$ cat src/rtl/intc.sv
// rtl/intc.sv - interrupt controller: synchronized irq lines, pending/mask, count/compare timer on line 5
// Optional INTC_PRIO_EN adds a read-only priority encoder register at word 6.
module intc #(
    parameter int         SYNC_STAGES = 2,
    parameter logic [4:0] RESET_EDGE  = 5'b00000
) (
    input  logic        clk,
    input  logic        rst,
    input  logic [4:0]  irq_src,
    input  logic        bus_req,
    input  logic        bus_we,
    input  logic [2:0]  bus_addr,
    input  logic [31:0] bus_wdata,
    output logic        bus_ack,
    output logic [31:0] bus_rdata,
    output logic [5:0]  hard_int
);

    typedef enum logic [1:0] {
        S_IDLE,
        S_ACK,
        S_WAIT
    } bus_state_t;

    bus_state_t state, state_next;

    logic [4:0]  sync_q [SYNC_STAGES];
    logic [4:0]  sync_lvl;
    logic [4:0]  edge_hist;
    logic [4:0]  rise;

    logic [5:0]  pending, pending_next;
    logic [5:0]  mask;
    logic [4:0]  edge_mode;
    logic [31:0] tcount, tcount_next;
    logic [31:0] tcmp;
    logic [1:0]  tctrl;
    logic [5:0]  w1c;
    logic        match;

    logic        access, wr, rd;
    logic [31:0] rd_val;

    assign access = (state == S_IDLE) && bus_req;
    assign wr     = access && bus_we;
    assign rd     = access && !bus_we;

    assign sync_lvl = sync_q[SYNC_STAGES-1];
    assign rise     = sync_lvl & ~edge_hist;
    assign match    = tctrl[0] && (tcount == tcmp);
    assign w1c      = (wr && bus_addr == 3'd0) ? bus_wdata[5:0] : 6'd0;

    always_ff @(posedge clk) begin
        if (rst) begin
            for (int i = 0; i < SYNC_STAGES; i++) sync_q[i] <= '0;
            edge_hist <= '0;
        end else begin
            sync_q[0] <= irq_src;
            for (int i = 1; i < SYNC_STAGES; i++) sync_q[i] <= sync_q[i-1];
            edge_hist <= sync_lvl;
        end
    end

    // A new edge or timer match wins over a same-cycle W1C; a TCMP write beats a match.
    always_comb begin
        pending_next = pending;
        for (int i = 0; i < 5; i++) begin
            if (edge_mode[i]) pending_next[i] = (pending[i] & ~w1c[i]) | rise[i];
            else              pending_next[i] = sync_lvl[i];
        end
        if (wr && bus_addr == 3'd4) pending_next[5] = 1'b0;
        else if (match)             pending_next[5] = 1'b1;
        else                        pending_next[5] = pending[5] & ~w1c[5];
    end

    always_comb begin
        tcount_next = tcount;
        if (wr && bus_addr == 3'd3) tcount_next = bus_wdata;
        else if (tctrl[0])          tcount_next = (match && tctrl[1]) ? 32'd0 : tcount + 32'd1;
    end

`ifdef INTC_PRIO_EN
    logic [5:0]  prio_vec;
    logic [31:0] prio;
    assign prio_vec = pending & mask;

    // Scan downward so the lowest set index is the one left standing.
    always_comb begin
        prio = 32'd0;
        for (int i = 5; i >= 0; i--) begin
            if (prio_vec[i]) prio = {1'b1, 28'd0, 3'(i)};
        end
    end
`endif

    always_comb begin
        rd_val = 32'd0;
        case (bus_addr)
            3'd0: rd_val = {26'd0, pending};
            3'd1: rd_val = {26'd0, mask};
            3'd2: rd_val = {27'd0, edge_mode};
            3'd3: rd_val = tcount;
            3'd4: rd_val = tcmp;
            3'd5: rd_val = {30'd0, tctrl};
`ifdef INTC_PRIO_EN
            3'd6: rd_val = prio;
`endif
            default: rd_val = 32'd0;
        endcase
    end

    always_ff @(posedge clk) begin
        if (rst) begin
            pending   <= '0;
            mask      <= '0;
            edge_mode <= RESET_EDGE;
            tcount    <= '0;
            tcmp      <= 32'hFFFF_FFFF;
            tctrl     <= '0;
            hard_int  <= '0;
            bus_rdata <= '0;
        end else begin
            pending   <= pending_next;
            tcount    <= tcount_next;
            hard_int  <= pending & mask;
            bus_rdata <= rd ? rd_val : 32'd0;
            if (wr) begin
                case (bus_addr)
                    3'd1:    mask      <= bus_wdata[5:0];
                    3'd2:    edge_mode <= bus_wdata[4:0];
                    3'd4:    tcmp      <= bus_wdata;
                    3'd5:    tctrl     <= bus_wdata[1:0];
                    default: ;
                endcase
            end
        end
    end

    always_ff @(posedge clk) begin
        if (rst) state <= S_IDLE;
        else     state <= state_next;
    end

    // WAIT holds off a still-asserted request so it is not serviced twice.
    always_comb begin
        state_next = state;
        bus_ack    = 1'b0;
        case (state)
            S_IDLE: if (bus_req) state_next = S_ACK;
            S_ACK: begin
                bus_ack    = 1'b1;
                state_next = S_WAIT;
            end
            S_WAIT: if (!bus_req) state_next = S_IDLE;
            default: state_next = S_IDLE;
        endcase
    end

endmodule
$ cat config.mk
export PLATFORM = ihp-sg13g2
export DESIGN_NAME = intc
export DESIGN_NICKNAME = d
export VERILOG_FILES = /design/src/rtl/intc.sv
export SDC_FILE = /design/constraint.sdc
export NUM_CORES = 1
export LEC_CHECK = 0
export BUFFER_PORTS_ARGS = -buffer_cell sg13g2_buf_2
export CAP_MARGIN = 5
export CORE_MARGIN = 24
export CORE_UTILIZATION = 30
export CTS_BUF_LIST = sg13g2_buf_8
export CTS_CLUSTER_DIAMETER = 100
export DETAILED_ROUTE_END_ITERATION = 8
export SLEW_MARGIN = 20
export SYNTH_ARGS = -nofsm -noshare
export SYNTH_HDL_FRONTEND = slang
export SYNTH_SLANG_ARGS = --single-unit
$ cat constraint.sdc
create_clock -name clk -period 1.8 [get_ports clk]
set_input_delay 0.27 -clock clk [delete_from_list [all_inputs] [get_ports clk]]
set_output_delay 0.27 -clock clk [all_outputs]
set_load 0.02 [all_outputs]
Word-level counts from Yosys, hierarchy flattened
Memories as Yosys holds them, arrays and structs flattened. Index checks and enable logic that the tools add are counted. Widths: inputs -> output; s select.

Register bits: 128. Memory bits (writable): 10. Input port bits: 44. Output and inout bits: 39. Word-level logic and storage cells: 85. Memories kept: 1.

Memory list: sync_q (words 2, bits a word 5, read ports 2, clocked after Yosys merged registers in 0, wr ports 2, RTL line 27) `logic [4:0] sync_q [SYNC_STAGES];`.

Add/subtract/negate cells: 1. Equal/unequal tests: 10. Multiplexer cells: 20. Bitwise gates (word level): 23. Reductions and logical operators: 19.

Operators with widths (count): $pmux 32 s6 (1); $mux 32 (3); $add 32x1->32 const B (1); $eq 32x32->1 (1); $mux 1 (10); $mux 5 (2); $reduce_and 2->1 (5); $logic_and 1x1->1 (8); $not 1->1 (7); $or 1x1->1 (7); $and 1x1->1 (6); $and 6x6->6 (1); $eq 3x2->1 const B (2); $eq 3x3->1 const B (2); $mux 6 (1); $pmux 2 s3 (1); $and 5x5->5 (1); $not 5->5 (1); $mux 2 (2); $ne 2x2->1 const B (2); $reduce_or 2->1 (2); $eq 3x1->1 const B (1); $logic_not 3->1 (1); $eq 2x1->1 const B (1); other kinds (4) (4).

Depth between registers and ports, before layout
Gate-level depths: netlist (run 1).

Depth in word-level cells: 9. Gate-level depth with buffers: 9. Depth with buffers taken out: 6.

Worst setup path before layout (run 1)
OpenSTA, ideal clock, no wires.

Path kind: register to register. Start: register tcount[2]. End: register tcount[27]. Setup time: 119 ps. Arrival time: 1196 ps. Required time: 1681 ps. Slack: 485 ps. Stages on the path, launching flop included: 10. Buffers on the path: 3. Clock period less this slack: 1315 ps. Path through: dfrbpq_1 > buf_8 > and3_1 > and4_1 > buf_2 > and3_1 > buf_8 > nand4_1 > mux2_1 > a21o_1.

Longest elaborated chain between the ends: 6. Elaborated cells on any way between the ends: 7. Those cells by class: add/sub: 1; eq/ne: 1; mux: 3; reduce/logical: 2.

Ends and longest elaborated chain: start: declaration (RTL line 35) `logic [31:0] tcount, tcount_next;`; start signal: assignment (RTL line 124) `tcount <= tcount_next;`; parallel branches: the longest is 3 deep, another holds $add 32x1->32; $mux 32 (*) (2 in series) (RTL line 79) `else if (tctrl[0]) tcount_next = (match && tctrl[1]) ? 32'd0 : tcount + 32'd1;`; $mux 32 (*) (RTL line 78) `if (wr && bus_addr == 3'd3) tcount_next = bus_wdata;`.

Mark *: on every way between the ends. The select of a mux whose other input is x is not followed. A chain may end at the register's enable or synchronous reset.

Worst setup path in the final report (run 1)
Start: register tcmp[7]. End: register tcount[3].

Longest elaborated chain between the ends: 6.

Ends and longest elaborated chain: start: declaration (RTL line 36) `logic [31:0] tcmp;`; start signal: assignment (RTL line 131) `3'd4: tcmp <= bus_wdata;`; $eq 32x32->1 (RTL line 50) `assign match = tctrl[0] && (tcount == tcmp);`; $logic_and 1x1->1 (RTL line 50); $logic_and 1x1->1 (RTL line 79); $mux 32 (2 in series) (RTL line 79); $mux 32 (RTL line 78).

Every way passes these cells. The select of a mux whose other input is x is not followed.

==> results of run 1 <==
-- path summary, 6_finish.rpt --
check / start / endpoint / slack, ns / depth (start not counted)
setup / recovery: tcmp[7] / tcount[3] / 0.20 / 8
setup reg to reg: tcmp[7] / tcount[3] / 0.20 / 8
hold reg to reg: sync_q[0][0] / sync_q[0][5] / 0.26 / 1
hold / removal: irq_src[2] / sync_q[0][2] / 0.11 / 2
-- area by class of cell --
class	instances	area, um2	share of cell area
Clock buffer	49	1156	0.07052
Timing Repair Buffer	180	1506	0.09189
Clock inverter	10	54.43	0.003321
Sequential cell	138	6760	0.4125
Multi-Input combinational cell	581	5775	0.3524
Inverter	25	136.1	0.008303
Tie cell	138	1002	0.06111
-- state kept, by name, summed over array words and instances, names as in the netlist --
name       count
state          2
sync_q        10
hard_int       6
tcount        32
pending        6
edge_hist      5
edge_mode      5
tctrl          2
tcmp          32
mask           6
bus_rdata     32
-- per-stage QoR --
stage               instance area [um2]  cells  setup WS, ns  hold WS (ns)  utilization
global placement                  15170   1061        0.2460        0.2480       0.3432
CTS                               16390   1121        0.2195       0.08528       0.3707
global route                      16390   1121       0.07633       0.06791       0.3707
floorplan                         14590    965        0.4849        0.2464            -
finish                            16390   1121        0.2029        0.1138       0.3707
detailed placement                15180   1062        0.1663        0.2508       0.3434
-- cells in the mapped netlist (13+ instances only) --
master / count
dfrbpq_1: 138
nand2_1: 86
nand3_1: 69
nor2_1: 58
a22oi_1: 46
buf_1: 42
nand2b_1: 34
nor2b_1: 34
xor2_1: 34
a21oi_1: 32
o21ai_1: 31
nand4_1: 26
inv_1: 25
and2_1: 22
mux2_1: 20
buf_2: 18
nor3_1: 15
a21o_1: 14
buf_8: 13
nor4_1: 13
-- critical path: cells and delay by family (launching register included) --
| kind | cells | cell delay, ns |
|---|---|---|
| and+or+nand+nor | 5 | 0.85 |
| buffers and inverters | 2 | 0.29 |
| DFF | 1 | 0.20 |
| xor gates and xnor gates | 1 | 0.13 |
-- report_power, final --
group	total [mW]	switching [mW]	internal, mW
logic	0.523	0.316	0.206
clock network	3.04	1.03	2.01
registers	4.32	0.0904	4.23
-- routing by layer --
layer   track usage  wire (um)  up-vias  share of wire
Metal4     0.002206       1177        2          0.039
Metal5            0          2        -       0.000066
Metal1            -          -     3380              -
Metal2       0.1513      16340     2828           0.54
Metal3      0.08872      12630      165           0.42
-- cell families (layout without fill, tap and decap cells) --
kind of cell    after synthesis  count (layout)  synth area share
xor+xnor                     39              39           0.04163
simple gates                397             397            0.2623
other cells                   1             138         0.0005338
flops                       138             138            0.4972
mux                          20              20           0.02669
buf+inv                     108             264           0.07766
compound gates              125             125           0.09395
==> tab_implementation.tex, run 1 <==
\begin{tabular}{lr}
\hline
Metric & Value \\
\hline
\multicolumn{2}{l}{\textbf{Detailed routing}} \\
Wire length after detailed routing & between 30 and 40 mm \\
Number of iterations in the first detailed-routing pass & 5 \\
Routed wirelength normalized by instance count & 26.89 um \\
Initial drt markers & approximately 410 \\
Total via count after detailed routing & around 6,400 \\
Number of remaining DRC errors & 0 \\
Post-DR vias/cell & between 5 and 6 \\
Antenna viol nets, final & 0 \\
\multicolumn{2}{l}{\textbf{Global route}} \\
Via count of the first global-routing pass & roughly 6,500 \\
Overall fraction of global-route tracks in use & 0.05888 \\
Pin count of the biggest net entering global routing & 17 \\
Antenna violations before repair & 0 \\
Wire length of the first global-routing pass & 46.24 mm \\
Leftover overflow at the end of global routing & 0 \\
\multicolumn{2}{l}{\textbf{CTS}} \\
Bufs on Longest Clock Path & 3 \\
Number of sinks handled by clock tree synthesis & approximately 140 \\
H-tree level count & 5 \\
Root buffer cell & buf\_8 \\
Source-to-sink clock delay at the later pin of the worst-skew pair & 0.31 ns \\
Hold buffer count at CTS & 0 \\
Total clock buffers created by CTS & 49 \\
Clock-pin slew of the registers on the worst-case setup and hold paths & roughly 0.030 ns \\
Clock tree from TritonCTS & built \\
Number of post-CTS setup repair buffers & 0 \\
Resized cells post-CTS & 0 \\
\multicolumn{2}{l}{\textbf{Timing}} \\
Count of endpoints failing hold in the final timing report & 0 \\
Period utilization & 0.8873 \\
Final setup violation count & 0 \\
Worst Max-Slew Pin Slew & 0.3561 ns \\
Worst slew margin & 0.8580 \\
Minimum clock period & approximately 1.6 ns \\
Number of max-fanout violations in the final report & 1 \\
Final slew viol count & 0 \\
Fin Setup TNS & 0 ns \\
Clock skew & around 0.013 ns \\
Unrepaired setup endpoints after global routing & false \\
Highest Clock Rate & roughly 630 MHz \\
\multicolumn{2}{l}{\textbf{Worst setup path}} \\
Type of element capturing the critical path & flop \\
Worst Path Class, Setup & reg -> reg \\
Required time reported for the critical path endpoint & just under 2 ns \\
Type of origin of the critical path & flop \\
Slowest cell delay on critical path & roughly 0.26 ns \\
List of cells traversed by the critical path & xor2\_1, nor4\_1, nand4\_1, or4\_1, buf\_1, buf\_1, nand4\_1, nand3\_1 \\
Slowest CP cell & nor4\_1 \\
Critical path arrival & between 1.5 and 2 ns \\
Peak fanout along the critical path & 6 \\
\multicolumn{2}{l}{\textbf{Placed design}} \\
Post-detailed-placement half-perimeter wirelength & 23.74 mm \\
Number of port buffers & 82 \\
Weighted congestion reported at the end of routability-driven placement & between 0.4 and 0.5 \\
\multicolumn{2}{l}{\textbf{Power}} \\
PnR Total Power & about 7.9 mW \\
Peak supply drop & $\sim$5.6 mV \\
Static leakage power & approximately 1800 nW \\
Power Dens Cells & 480.9 mW/mm2 \\
\multicolumn{2}{l}{\textbf{Yosys}} \\
Synth area leaders & dfrbpq\_1 50\%, nand3\_1 4.6\%, nand2\_1 4.6\% \\
Number of instances in the synthesized netlist & roughly 830 \\
Share of Yosys cell area claimed by the top area cell type & 0.4972 \\
Total of flip-flops plus latches after synthesis & approximately 140 \\
Per-instance average area after synthesis & around 16 um2 \\
Share of the yosys chip area belonging to registers & 0.4972 \\
Number of warnings issued by yosys & 1 \\
Netlist Area Pre-Place & between 0.01 and 0.015 mm2 \\
Top flip-flop cell by instance count after synthesis & dfrbpq\_1 \\
Distinct cell type count after synthesis & 31 \\
Synth area leader & dfrbpq\_1 \\
\multicolumn{2}{l}{\textbf{Die}} \\
Die area & roughly 0.07 mm2 \\
Die Width & $\sim$260 um \\
Number of standard-cell rows in the floorplan & 55 \\
Core Region & approximately 0.044 mm2 \\
Initial core utilization & 0.3076 \\
I/O pin total & 83 \\
Floorplan die height & 260.9 um \\
Number of tap cells inserted & 0 \\
\multicolumn{2}{l}{\textbf{Min path}} \\
HP Class & in -> reg \\
\multicolumn{2}{l}{\textbf{Finish}} \\
Proportion of layout cells with a drive suffix above 1 & 0.1329 \\
Synthesis-to-layout area growth & 20.52\% \\
Fill count & approximately 2,900 \\
Antenna diode count & 0 \\
Most frequent cells in the layout & 138 x dfrbpq\_1, 138 x tiehi, 93 x buf\_2, 86 x nand2\_1, 84 x buf\_1 \\
NumNets Final & between 1,000 and 1,500 \\
\multicolumn{2}{l}{\textbf{Job}} \\
Count of max-cap constraint violations & 0 \\
\multicolumn{2}{l}{\textbf{Status}} \\
Failing checks & fanout limit \\
Outcome & complete, but fails checks \\
\hline
\end{tabular}
(Power assumes the default switching activity.)
==> run 2, diff against run 1 <==
- PLACE_DENSITY: unset -> 0.5
==> run 2 against run 1 <==
The flow still finishes with violations (fanout limit). Critical endpoint is now tcount[13]. Flip-flop and latch count stayed put. Critical path type unchanged. Largest power group unchanged. Combinational power is 9.0% higher. Fmax is 8.4% lower.
==> tab_implementation.tex, run 2 (synthesis gave the netlist of run 1 again) <==
\begin{tabular}{lr}
\hline
Metric & Value \\
\hline
\multicolumn{2}{l}{\textbf{Timing}} \\
Count of endpoints failing hold in the final timing report & 0 \\
Fin worst setup slack & $\sim$0.057 ns \\
Minimum clock period & 1.743 ns \\
Final hold slack & around 0.12 ns \\
Fin Setup TNS & 0 ns \\
Period utilization & 0.9681 \\
Final slew viol count & 0 \\
Worst slew margin & 0.8585 \\
Highest Clock Rate & approximately 570 MHz \\
Final setup violation count & 0 \\
Clock skew & around 0.0092 ns \\
Number of max-fanout violations in the final report & 1 \\
Worst Max-Slew Pin Slew & around 0.35 ns \\
Unrepaired setup endpoints after global routing & false \\
\multicolumn{2}{l}{\textbf{Global route}} \\
Via count of the first global-routing pass & around 6,800 \\
Wire length of the first global-routing pass & slightly below 50 mm \\
Antenna violations before repair & 0 \\
Pin count of the biggest net entering global routing & 17 \\
Metal2 track demand over resource & 0.1469 \\
Global Route Metal3 Usage & 0.1158 \\
Leftover overflow at the end of global routing & 0 \\
Top Usage Layer GRT & Metal2 \\
Overall fraction of global-route tracks in use & 0.06512 \\
Metal4 Usage GRT & 0.0005041 \\
\multicolumn{2}{l}{\textbf{Status}} \\
Outcome & complete, but fails checks \\
Failing checks & fanout limit \\
\multicolumn{2}{l}{\textbf{Finish}} \\
Synthesis-to-layout area growth & 21.55\% \\
Proportion of layout cells with a drive suffix above 1 & 0.1280 \\
NumNets Final & 1,177 \\
Antenna diode count & 0 \\
Most frequent cells in the layout & 138 x dfrbpq\_1, 138 x tiehi, 107 x buf\_1, 90 x buf\_2, 86 x nand2\_1 \\
Largest registers in the final layout & bus\_rdata x32, tcmp x32, tcount x32 \\
\multicolumn{2}{l}{\textbf{Detailed routing}} \\
DR WL Metal3 & 16.51 mm \\
Initial drt markers & between 300 and 400 \\
Post-DR vias/cell & between 5 and 6 \\
Metal2 wire length & roughly 16 mm \\
Wire length after detailed routing & $\sim$34 mm \\
Total via count after detailed routing & 6,553 \\
Routed wirelength normalized by instance count & roughly 29 um \\
Metal4 routed WL & 928 um \\
Number of iterations in the first detailed-routing pass & 5 \\
Antenna viol nets, final & 0 \\
Number of remaining DRC errors & 0 \\
\multicolumn{2}{l}{\textbf{CTS}} \\
Clock-pin slew of the registers on the worst-case setup and hold paths & 0.03 ns \\
Number of sinks handled by clock tree synthesis & 138 \\
H-tree level count & 5 \\
Hold buffer count at CTS & 0 \\
Source-to-sink clock delay at the later pin of the worst-skew pair & $\sim$0.3 ns \\
Bufs on Longest Clock Path & 3 \\
Root buffer cell & buf\_8 \\
Total clock buffers created by CTS & slightly below 50 \\
Number of post-CTS setup repair buffers & 0 \\
Clock tree from TritonCTS & built \\
Resized cells post-CTS & 0 \\
\multicolumn{2}{l}{\textbf{Die}} \\
Number of tap cells inserted & 0 \\
Core Region & between 0.04 and 0.05 mm2 \\
I/O pin total & 83 \\
Number of standard-cell rows in the floorplan & between 50 and 60 \\
Die Width & 260.9 um \\
Initial core utilization & 0.3076 \\
Floorplan die height & around 260 um \\
Die area & approximately 0.07 mm2 \\
\multicolumn{2}{l}{\textbf{Power}} \\
Peak supply drop & $\sim$8.0 mV \\
Proportion of power drawn by combinational gates & 0.072 \\
Switch share & 0.1876 \\
Clock network power share & 0.384 \\
Power Dens Cells & 480.6 mW/mm2 \\
Switching component of the power & about 1.5 mW \\
Static leakage power & around 1800 nW \\
Sequential fraction of design power & 0.544 \\
Internal cell power & approximately 6.5 mW \\
\multicolumn{2}{l}{\textbf{Placed design}} \\
Post-detailed-placement half-perimeter wirelength & about 27 mm \\
Pre-CTS worst setup slack & 0.1438 ns \\
Weighted congestion reported at the end of routability-driven placement & between 0.4 and 0.5 \\
Number of port buffers & about 80 \\
\multicolumn{2}{l}{\textbf{Min path}} \\
HP Class & in -> reg \\
\multicolumn{2}{l}{\textbf{Worst setup path}} \\
Critical path arrival & about 1.9 ns \\
Required time reported for the critical path endpoint & between 1.5 and 2 ns \\
Type of origin of the critical path & flop \\
Setup slack of the worst register-to-register path & $\sim$0.057 ns \\
List of cells traversed by the critical path & xor2\_1, nor4\_1, nand4\_1, or4\_1, buf\_4, buf\_1, nand2\_1, o21ai\_1 \\
Type of element capturing the critical path & flop \\
Worst Path Class, Setup & reg -> reg \\
Slowest CP cell & nor4\_1 \\
Slowest cell delay on critical path & between 0.3 and 0.4 ns \\
Peak fanout along the critical path & 8 \\
\multicolumn{2}{l}{\textbf{Job}} \\
Count of max-cap constraint violations & 0 \\
\hline
\end{tabular}
[run 2: changes by cell type in the layout (fill, tap and decap cells not counted)]
cell and delta:
buf_1 +23, buf_2 -3
[run 2: layer usage]
| layer | share of wire | up-vias |
|---|---|---|
| Metal1 | - | 3426 |
| Metal2 | 0.48 | 2980 |
| Metal3 | 0.49 | 143 |
| Metal4 | 0.028 | 4 |
| Metal5 | 0.0018 | - |
[run 2: metrics by stage]
stage	cells	power (mW)	util	cell area, um2
finish	1141	7.943	0.3739	16530
global placement	1081	4.912	0.3464	15310
floorplan	965	4.742	-	14590
global route	1141	8.234	0.3739	16530
detailed placement	1082	4.911	0.3465	15320
CTS	1141	7.986	0.3739	16530
[run 2: final cells by class]
| class | count | area [um2] |
|---|---|---|
| fill | 2870 | 27680 |
| sequential | 138 | 6760 |
| multi-input combinational | 581 | 5775 |
| timing repair buffer | 200 | 1646 |
| clock buffer | 49 | 1156 |
| tie | 138 | 1002 |
| inverter | 25 | 136.1 |
| clock inverter | 10 | 54.43 |
[run 2: power groups by stage]
stage | Combinational [mW] | Clock [mW] | Sequential (mW)
floorplan | 0.449 | 0 | 4.29
global placement | 0.562 | 0 | 4.35
detailed placement | 0.559 | 0 | 4.35
CTS | 0.562 | 3.11 | 4.32
global route | 0.633 | 3.27 | 4.33
finish | 0.570 | 3.05 | 4.32
[run 2: worst paths after layout]
| path | startpoint | end | depth (start not counted) |
|---|---|---|---|
| max reg2reg | tcount[29] | tcount[13] | 8 |
| min | irq_src[4] | sync_q[0][4] | 2 |
| min reg2reg | sync_q[0][2] | sync_q[0][7] | 1 |
| max | tcount[29] | tcount[13] | 8 |
[run 2: critical path: cells and delay by family (launching register included)]
| family | cells | cell delay (ns) |
|---|---|---|
| xor gates and xnor gates | 1 | 0.12 |
| buffers and inverters | 2 | 0.26 |
| DFF | 1 | 0.21 |
| and+or+nand+nor | 4 | 0.94 |
| AOI/OAI and AO/OA | 1 | 0.09 |
